$ cat src/rtl/truth_table_sweeper.sv
// Sweeps a 3-input gate through all 8 input vectors and assembles its 8-bit rule code.
// Optional stability check: define TRUTH_TABLE_SWEEPER_STABILITY_CHECK_EN.
//
// state   | meaning
// IDLE    | waiting for start, results held
// APPLY   | vector driven, settle counter running
// CAPTURE | gate_out sampled into rule_code at the closing edge
// FINISH  | one-cycle done pulse, match registered
module truth_table_sweeper #(
  parameter int         SETTLE_CYCLES = 4,
  parameter logic [7:0] EXPECTED_RULE = 8'h45
) (
  input  logic       clk,
  input  logic       reset,
  input  logic       start,
  output logic       in1,
  output logic       in2,
  output logic       in3,
  input  logic       gate_out,
  output logic       busy,
  output logic       done,
  output logic [7:0] rule_code,
  output logic       match,
  output logic       unstable
);

  typedef enum logic [1:0] {IDLE, APPLY, CAPTURE, FINISH} state_t;

  localparam logic [7:0] RELOAD = 8'(SETTLE_CYCLES - 1);

  state_t     state, state_nxt;
  logic [2:0] idx;
  logic [7:0] cnt;
  logic       unstable_now;

  always_ff @(posedge clk) begin
    if (reset) state <= IDLE;
    else       state <= state_nxt;
  end

  always_comb begin
    state_nxt = state;
    case (state)
      IDLE:    if (start) state_nxt = APPLY;
      APPLY:   if (cnt == 8'd0) state_nxt = CAPTURE;
      CAPTURE: state_nxt = (idx == 3'd7) ? FINISH : APPLY;
      FINISH:  state_nxt = IDLE;
      default: state_nxt = IDLE;
    endcase
  end

  always_ff @(posedge clk) begin
    if (reset) begin
      idx       <= 3'd0;
      cnt       <= 8'd0;
      rule_code <= 8'h00;
      match     <= 1'b0;
    end else begin
      case (state)
        IDLE: begin
          if (start) begin
            idx       <= 3'd0;
            cnt       <= RELOAD;
            rule_code <= 8'h00;
            match     <= 1'b0;
          end
        end
        APPLY: begin
          if (cnt != 8'd0) cnt <= cnt - 8'd1;
        end
        CAPTURE: begin
          rule_code[3'd7 - idx] <= gate_out;
          if (idx != 3'd7) begin
            idx <= idx + 3'd1;
            cnt <= RELOAD;
          end
        end
        FINISH: begin
          match <= (rule_code == EXPECTED_RULE) && !unstable_now;
          idx   <= 3'd0;
        end
        default: ;
      endcase
    end
  end

`ifdef TRUTH_TABLE_SWEEPER_STABILITY_CHECK_EN
  logic settle_sample;

  // Compare the last settled sample with the capture sample of the same vector.
  always_ff @(posedge clk) begin
    if (reset) begin
      settle_sample <= 1'b0;
      unstable      <= 1'b0;
    end else begin
      if (state == IDLE && start) unstable <= 1'b0;
      if (state == APPLY && cnt == 8'd0) settle_sample <= gate_out;
      if (state == CAPTURE && gate_out != settle_sample) unstable <= 1'b1;
    end
  end

  assign unstable_now = unstable;
`else
  assign unstable     = 1'b0;
  assign unstable_now = 1'b0;
`endif

  assign {in1, in2, in3} = idx;
  assign busy = (state == APPLY) || (state == CAPTURE);
  assign done = (state == FINISH);

endmodule

$ cat config.mk
export PLATFORM = ihp-sg13g2
export DESIGN_NAME = truth_table_sweeper
export DESIGN_NICKNAME = d
export VERILOG_FILES = /design/src/rtl/truth_table_sweeper.sv
export SDC_FILE = /design/constraint.sdc
export NUM_CORES = 1
export LEC_CHECK = 0
export ABC_AREA = 1
export BUFFER_PORTS_ARGS = -buffer_cell sg13g2_buf_2
export CAP_MARGIN = 20
export CORE_AREA = 35 35 102 105
export CTS_BUF_LIST = sg13g2_buf_4
export CTS_CLUSTER_SIZE = 5
export DETAILED_ROUTE_END_ITERATION = 8
export DIE_AREA = 0 0 137 140
export GPL_TIMING_DRIVEN = 0
export HOLD_SLACK_MARGIN = 0.08
export PLACE_DENSITY = 0.77
export RECOVER_POWER = 25
export SYNTH_ARGS = -nofsm -noshare
export SYNTH_HDL_FRONTEND = slang
export SYNTH_SLANG_ARGS = --single-unit
$ cat constraint.sdc
create_clock -name clk -period 1.2 [get_ports clk]
set_input_delay 0.24 -clock clk [delete_from_list [all_inputs] [get_ports clk]]
set_output_delay 0.24 -clock clk [all_outputs]
set_load 0.02 [all_outputs]
==> flow_metrics.tcl, run 1 <==
set metrics [dict create \
    cts_tree "built" \
    setup-tns-final_ns 0 \
    worstSetupStartpointType "register" \
    ys_seq_elements 22 \
    synth.area.top_cells "dfrbpq_1 (47%), nand2_1 (10%), a21oi_1 (7.6%)" \
    grt_use_total_pct 3.297 \
    drtAntennaViolNets 0 \
    drv_fanout 0 \
    io_pins 19 \
    grt_pass1_wl_mm 7.300 \
    grt_pass1_vias 1195 \
    crit_arrival_ns 1.24 \
    fin_nets 232 \
    dp_hpwl_mm 3.457 \
    numCtsBuffers 5 \
    syn_inst 169 \
    initial_core_util_pct 53.03 \
    cts_buffer_depth 2 \
    die_area_um2 19180 \
    rsz0062_at_grt "yes" \
    portBuffers 17 \
    die_x_um 137 \
    synth-seq-area-share_pct 47.41 \
    antenna_found_initial 0 \
    die_h_um 140 \
    crit_type "reg -> reg" \
    worst_pin_slew_ns 0.3122 \
    drv_slew 0 \
    via_count 1239 \
    clock_skew_ns 0.005496 \
    path_clk_slew_ns 0.05 \
    drc_errors 0 \
    gr-total-overflow 0 \
    netlist_area_um2 2273 \
    hold_viol 0 \
    synth_cell_types 23 \
    dr.pass1.iters 4 \
    p_leak_nw 100.1 \
    n_antenna_cell 0 \
    synth.avg_cell_area_um2 13.45 \
    clk_latency_ns 0.19 \
    seq_area_um2 1081 \
    yosysTopAreaCell "dfrbpq_1" \
    synth_top_area_share_pct 47.41 \
    yosysMostFrequentCell "nand2_1" \
    cts_num_sinks 22 \
    synth_ff_type "dfrbpq_1" \
    n_fill_cell 229 \
    period_share_pct 97.20 \
    cts_hold_buf 0 \
    crit_fanout 4 \
    drt_iter0_markers 84 \
    final_core_util_pct 67.12 \
    multiInputGateArea_um2 1063 \
    synth_warnings 1 \
    end_kind "register" \
    layout-drive-gt1-share_pct 20.18 \
    power_density_nw_per_um2 783.7 \
    maxSlewHeadroom_pct 87.55 \
    htreeDepth 2 \
    cts_root_buffer "buf_4" \
    fp-row-count 17 \
    status "finished clean" \
    grt_start_max_net_pins 9 \
    gp_congestion 0.4948 \
    vdd_drop_max_mv 9.919 \
    rrSetupSlack_ns 0.03 \
    hold_class "in -> reg" \
    synthTopCellsByCount "nand2_1 (32), dfrbpq_1 (22), inv_1 (21)" \
    fmax_mhz 857.4 \
    setup-violations-final 0 \
    cp.required_ns 1.28 \
    maxCapViolCount 0 \
    tap_cells 0 \
    fin_crit_ns 1.166 \
    design.core.area_um2 4287 \
    viasPerCell 5.434 \
    finalWirelength_mm 4.755 \
    syn_to_final_growth_pct 26.58 \
    avgRoutedWirePerCell_um 20.86 \
]
[stage by stage]
step           setup slack, ns  instance area, um^2  total power (W)  instances  hold WS (ns)
3_3_place_gp           -0.1276                 2580         0.001732        207        0.2931
6_report               0.03366                 2878         0.002255        228        0.1873
3_5_place_dp           -0.1622                 2616         0.001758        212        0.2958
4_1_cts               0.005355                 2776         0.002132        225        0.1849
2_1_floorplan          0.05741                 2426         0.001621        190        0.2826
5_1_grt               -0.05190                 2878         0.002387        228        0.1774
[cell type report]
cell class,instances,area share [%]
Multi-Input combinational cell,119,36.95
Tie cell,23,5.801
Inverter,23,5.107
Clock inverter,2,0.3783
Timing Repair Buffer,32,11.16
Sequential cell,22,37.58
Buffer,2,0.5044
Clock buffer,5,2.522
[layout by cell type, fill, tap and decap left out, drive strengths merged]
cell    Yosys  final
a21o        2      2
a21oi      19     19
a22oi       1      1
buf         3     39
dfrbpq     22     22
inv        23     25
nand2      33     33
nand2b      1      1
nand3       9      9
nand4       1      1
nor2       25     25
nor2b       1      1
nor3       10     10
nor4        1      1
o21ai      14     14
tiehi       1     22
tielo       1      1
xnor2       2      2
[registers in the layout, summed over array words and instances, names as in the netlist]
register and flops:
cnt 8, rule_code 8, idx 3, state 2
match 1
[critical path, stage by stage, from the launching register on]
cell and delay (ns):
dfrbpq_2 0.19, nor2_2 0.10, nand4_1 0.18, nor3_2 0.15, nand3_1 0.14, buf_2 0.13, nand3_1 0.04, nand2_1 0.06
nor2_2 0.05
[layer usage]
layer / GRT usage [%] / wire length [um] / share of wire, %
Metal3: 5.591 / 2066 / 43
Metal5: 0 / 0 / 0
Metal4: 0 / 231 / 4.9
Metal2: 7.847 / 2457 / 52
[repair_timing]
item                       in CTS  in global routing
setup buffers                   6                  4
setup endpoints to repair      17                 21
pin swaps                       4                  9
gates resized for setup         8                 18
[power by group]
group	internal (W)	switching, W	total [W]
registers	0.00114	0.0000608	0.00120
clock network	0.000159	0.000161	0.000320
logic	0.000304	0.000433	0.000737
total	0.00160	0.000655	0.00226
[logic make-up after synthesis]
kind of cell	count (synthesis)	synth area share (%)
AOI/OAI and AO/OA	36	14.76
xor gates and xnor gates	2	1.277
buffers and inverters	26	6.784
DFF	22	47.41
other	2	0.6385
and+or+nand+nor	81	29.13
[final timing paths]
path	start	depth (start not counted)	end
min	reset	2	state[0]
max reg2reg	cnt[1]	8	cnt[5]
min reg2reg	cnt[4]	2	cnt[4]
max	cnt[1]	8	cnt[5]
Power figures use the tool's default switching activity.
==> run 2: changes to the inputs <==
--- a/config.mk
+++ b/config.mk
@@ -8,15 +8,16 @@
 export ABC_AREA = 1
 export BUFFER_PORTS_ARGS = -buffer_cell sg13g2_buf_2
 export CAP_MARGIN = 20
-export CORE_AREA = 35 35 102 105
+export CORE_AREA = 35 35 98 101
 export CTS_BUF_LIST = sg13g2_buf_4
 export CTS_CLUSTER_SIZE = 5
 export DETAILED_ROUTE_END_ITERATION = 8
-export DIE_AREA = 0 0 137 140
+export DIE_AREA = 0 0 133 136
 export GPL_TIMING_DRIVEN = 0
 export HOLD_SLACK_MARGIN = 0.08
-export PLACE_DENSITY = 0.77
+export PLACE_DENSITY = 0.82
 export RECOVER_POWER = 25
+export SETUP_SLACK_MARGIN = 0.15
 export SYNTH_ARGS = -nofsm -noshare
 export SYNTH_HDL_FRONTEND = slang
 export SYNTH_SLANG_ARGS = --single-unit
==> constraint.sdc (replaced) <==
create_clock -name clk -period 1.45 [get_ports clk]
set_input_delay 0.29 -clock clk [delete_from_list [all_inputs] [get_ports clk]]
set_output_delay 0.29 -clock clk [all_outputs]
set_load 0.02 [all_outputs]
==> flow_metrics.tcl, run 2 (synthesis gave the netlist of run 1 again) <==
set metrics [dict create \
    dr_wl_metal4_um 191 \
    grtUsagemetal3_pct 5.765 \
    fp-row-count 16 \
    n_antenna_cell 0 \
    path_clk_slew_ns 0.04 \
    cts_num_sinks 22 \
    fin_ws_ns 0.2174 \
    setup-tns-final_ns 0 \
    gr-usage-metal2_pct 8.646 \
    via_count 1299 \
    grt_pass1_wl_mm 7.041 \
    cp.required_ns 1.52 \
    crit_chain "nor2_2 -> nand4_1 -> buf_2 -> nor3_2 -> nand3_1 -> buf_2 -> buf_1 -> nand3_1 -> nand2_1 -> nor2_1" \
    hold_class "in -> reg" \
    seq_area_um2 1080 \
    fin_crit_ns 1.233 \
    grt_start_max_net_pins 9 \
    gr-total-overflow 0 \
    p_leak_nw 71.81 \
    largest_registers "cnt (8), rule_code (8), idx (3)" \
    end_kind "register" \
    cts_hold_buf 0 \
    use_metal4_pct 0.07606 \
    final_core_util_pct 74.24 \
    clock_skew_ns 0.005143 \
    crit_fanout 5 \
    fmax_mhz 811.3 \
    final_cell_mix "nand2_1 (31), buf_1 (26), tiehi (22), inv_1 (21), dfrbpq_1 (21)" \
    rrSetupSlack_ns 0.22 \
    grt_pass1_vias 1185 \
    cp_top_family "simple AND/OR/NAND/NOR gates" \
    grt_use_total_pct 3.537 \
    power_w 0.001817 \
    fin_nets 237 \
    finalWirelength_mm 4.697 \
    design.core.area_um2 3803 \
    max_stage_delay_ns 0.19 \
    dp_hpwl_mm 3.502 \
    tap_cells 0 \
    avgRoutedWirePerCell_um 20.16 \
    cts_buffer_depth 2 \
    io_pins 19 \
    status "finished clean" \
    die_x_um 133 \
    drv_fanout 0 \
    final_common_cell "nand2_1" \
    cts_tree "built" \
    dr.pass1.iters 4 \
    timing.hold.ws_ns 0.2344 \
    numCtsBuffers 5 \
    multiInputGateArea_um2 1045 \
    syn_to_final_growth_pct 24.18 \
    rsz0062_at_grt "yes" \
    drv_slew 0 \
    gr-max-usage-layer "Metal2" \
    worstSetupStartpointType "register" \
    pre_cts_ws_ns 0.04138 \
    dr_wl_metal3_mm 2.086 \
    portBuffers 17 \
    setup-violations-final 0 \
    hold_viol 0 \
    crit_arrival_ns 1.31 \
    gp_congestion 0.4924 \
    die_area_um2 18090 \
    path_buf_inv 3 \
    maxCapViolCount 0 \
    power_density_nw_per_um2 643.7 \
    crit_type "reg -> reg" \
    period_share_pct 85.01 \
    drt_iter0_markers 79 \
    slowest_stage "dfrbpq_1" \
    viasPerCell 5.575 \
    wl_metal2_mm 2.419 \
    clk_latency_ns 0.20 \
    n_fill_cell 196 \
    maxSlewHeadroom_pct 87.66 \
    die_h_um 136 \
    antenna_found_initial 0 \
    initial_core_util_pct 59.78 \
    layout-drive-gt1-share_pct 15.02 \
    worst_pin_slew_ns 0.3094 \
    htreeDepth 2 \
    drtAntennaViolNets 0 \
    cts_root_buffer "buf_4" \
    vdd_drop_max_mv 5.555 \
    drc_errors 0 \
]
## run 2: changes by cell type in the layout (fill, tap and decap cells not counted), moves of 3 or more
| cell | delta |
|---|---|
| buf_1 | +8 |
| buf_8 | -3 |
| nand2_1 | +3 |
| nand2_2 | -3 |
## run 2: layer usage
layer | part of all wire, % | up-vias
Metal2 | 52 | 572
Metal5 | 0 | -
Metal4 | 4.1 | 0
Metal3 | 44 | 56
Metal1 | - | 671
## run 2: layout make-up
type | instances | area share, %
buffer | 3 | 0.7712
clock buffer | 5 | 2.571
clock inverter | 2 | 0.3856
inverter | 23 | 4.820
multi-input combinational | 119 | 37.02
sequential | 22 | 38.24
tie | 23 | 5.913
timing repair buffer | 36 | 10.28
## run 2: timing repair
action / CTS / global route
setup endpoints to repair: 9 / 18
pin swaps: 3 / 7
resized for setup: 3 / 7
setup buffers: 6 / 8
## run 2: final timing paths
kind,from,endpoint,depth (start not counted)
min,reset,state[0],2
max,cnt[1],cnt[2],10
max reg2reg,cnt[1],cnt[2],10
min reg2reg,cnt[3],cnt[3],2
## run 2: where the power goes
| group | internal, W | switching [W] | total [W] |
|---|---|---|---|
| registers | 0.000940 | 0.0000485 | 0.000989 |
| clock network | 0.000131 | 0.000134 | 0.000265 |
| logic | 0.000213 | 0.000351 | 0.000563 |
| total | 0.00128 | 0.000533 | 0.00182 |
## run 2: metrics by stage
stage,cell area [um^2],cells
global route,2823,233
global placement,2580,207
CTS,2756,225
detailed placement,2616,212
floorplan,2426,190
finish,2823,233
==> run 3: changes to the inputs <==
--- a/config.mk
+++ b/config.mk
@@ -8,14 +8,13 @@
 export ABC_AREA = 1
 export BUFFER_PORTS_ARGS = -buffer_cell sg13g2_buf_2
 export CAP_MARGIN = 20
-export CORE_AREA = 35 35 98 101
+export CORE_AREA = 35 35 124 127
 export CTS_BUF_LIST = sg13g2_buf_4
 export CTS_CLUSTER_SIZE = 5
 export DETAILED_ROUTE_END_ITERATION = 8
-export DIE_AREA = 0 0 133 136
+export DIE_AREA = 0 0 159 162
 export GPL_TIMING_DRIVEN = 0
 export HOLD_SLACK_MARGIN = 0.08
-export PLACE_DENSITY = 0.82
 export RECOVER_POWER = 25
 export SETUP_SLACK_MARGIN = 0.15
 export SYNTH_ARGS = -nofsm -noshare
==> flow_metrics.tcl, run 3 (synthesis gave the netlist of run 1 again) <==
set metrics [dict create \
    clock_skew_ns 0.008061 \
    antenna_found_initial 0 \
    startpoint "idx[0]" \
    rsz0062_at_grt "no" \
    maxSlewHeadroom_pct 87.98 \
    hold_viol 0 \
    fmax_mhz 831.2 \
    final_core_util_pct 35.58 \
    cts_buffer_depth 2 \
    drv_fanout 0 \
    largest_registers "cnt (8), rule_code (8), idx (3)" \
    dr.pass1.iters 4 \
    postPlaceCellArea_um2 2616 \
    n_antenna_cell 0 \
    drtAntennaViolNets 0 \
    drv_slew 0 \
    portBuffers 17 \
    vdd_drop_max_mv 4.292 \
    initial_core_util_pct 29.45 \
    pre_cts_ws_ns 0.06466 \
    grt_use_total_pct 2.362 \
    worst_pin_slew_ns 0.3014 \
    power_density_nw_per_um2 638.2 \
    crit_fanout 8 \
    maxCapViolCount 0 \
    cts_num_sinks 22 \
    numCtsBuffers 5 \
    hold_end "state[0]" \
    fin_area_um2 2747 \
    setup-violations-final 0 \
    htreeDepth 2 \
    die_x_um 159 \
    avgRoutedWirePerCell_um 19.56 \
    regToRegStartpoint "idx[0]" \
    die_h_um 162 \
    dp_cells 212 \
    cts_root_buffer "buf_4" \
    final_cells 225 \
    r2r_end "cnt[5]" \
    period_share_pct 82.97 \
    min_from "reset" \
    grt_start_max_net_pins 9 \
    crit_type "reg -> reg" \
    drt_iter0_markers 118 \
    holdPathStages 2 \
    slowest_stage "dfrbpq_1" \
    gr-total-overflow 0 \
    hold_class "in -> reg" \
    crit_arrival_ns 1.28 \
    final_cell_mix "nand2_1 (32), dfrbpq_1 (22), tiehi (22), inv_1 (21), buf_1 (20)" \
    path_buf_inv 3 \
    rrSetupSlack_ns 0.25 \
    drc_errors 0 \
    die_area_um2 25760 \
    cts_tree "built" \
    syn_to_final_growth_pct 20.83 \
    design.core.area_um2 7720 \
    setup-tns-final_ns 0 \
    worstSetupStartpointType "register" \
    r2r_cells 10 \
    via_count 1186 \
    grt_pass1_wl_mm 6.897 \
    fin_nets 229 \
    gp_congestion 0.4853 \
    max_stage_delay_ns 0.19 \
    grt_pass1_vias 1133 \
    cp_top_family "simple AND/OR/NAND/NOR gates" \
    n_fill_cell 518 \
    end_kind "register" \
    multiInputGateArea_um2 1038 \
    clk_latency_ns 0.20 \
    fp-row-count 23 \
    path_clk_slew_ns 0.05 \
    fin_ws_ns 0.2469 \
    cp.required_ns 1.53 \
    tap_cells 0 \
    p_leak_nw 317.7 \
    viasPerCell 5.271 \
    io_pins 19 \
    final_common_cell "nand2_1" \
    fin_crit_ns 1.203 \
    status "finished clean" \
    finalWirelength_mm 4.402 \
    seq_area_um2 1078 \
    crit_chain "buf_1 -> buf_2 -> nand2_1 -> nor2_1 -> a21o_1 -> nor2_2 -> buf_1 -> nand3_1 -> nand2_1 -> nor2_1" \
    layout-drive-gt1-share_pct 13.33 \
    dp_hpwl_mm 3.466 \
]
[run 3: cell types whose count changed in the layout (fill, tap and decap cells not counted)]
cell / delta
nand2_1: +1
buf_4: -1
buf_2: -1
nand2_2: -1
dfrbpq_2: -1
dfrbpq_1: +1
nor2_1: +1
nor2_2: -1
buf_1: -6
[run 3: worst max path at each step]
stage,endpoint,slack [ns],cells past startpoint
after global placement,cnt[5],0.10,8
after CTS,busy,0.17,6
after detailed placement,cnt[5],0.06,8
after global routing,busy,0.15,5
final,cnt[5],0.25,10
after floorplan,cnt[6],0.31,9
[run 3: cell type report]
class                           instances  area share [%]
Sequential cell                        22           39.23
Multi-Input combinational cell        119           37.78
Timing Repair Buffer                   28           8.124
Tie cell                               23           6.077
Inverter                               23           4.954
Clock buffer                            5           2.642
Buffer                                  3          0.7926
Clock inverter                          2          0.3963
[run 3: metal layers]
metal	vias to the layer above	share of wire [%]	global-route usage, %	wire length, um
Metal5	-	0	0	0
Metal1	651	-	-	-
Metal2	509	50	5.558	2220
Metal3	26	47	4.050	2062
Metal4	0	2.7	0	120
[run 3: repair_timing]
action	4_1_cts	5_1_grt
hold buffers	0	0
resized for setup	4	3
setup buffers	2	4
pin swaps	2	4
setup endpoints to repair	9	13
[run 3: report_power, final]
group	switching, W	internal (W)
combinational	0.000314	0.000178
clock	0.000143	0.000131
sequential	0.0000478	0.000938
total	0.000505	0.00125
[run 3: per-stage QoR]
stage	total power, W	hold WS (ns)
after floorplan	0.001342	0.2826
after global routing	0.001858	0.2228
after global placement	0.001442	0.2932
final	0.001753	0.2304
after detailed placement	0.001459	0.2953
after CTS	0.001750	0.2282
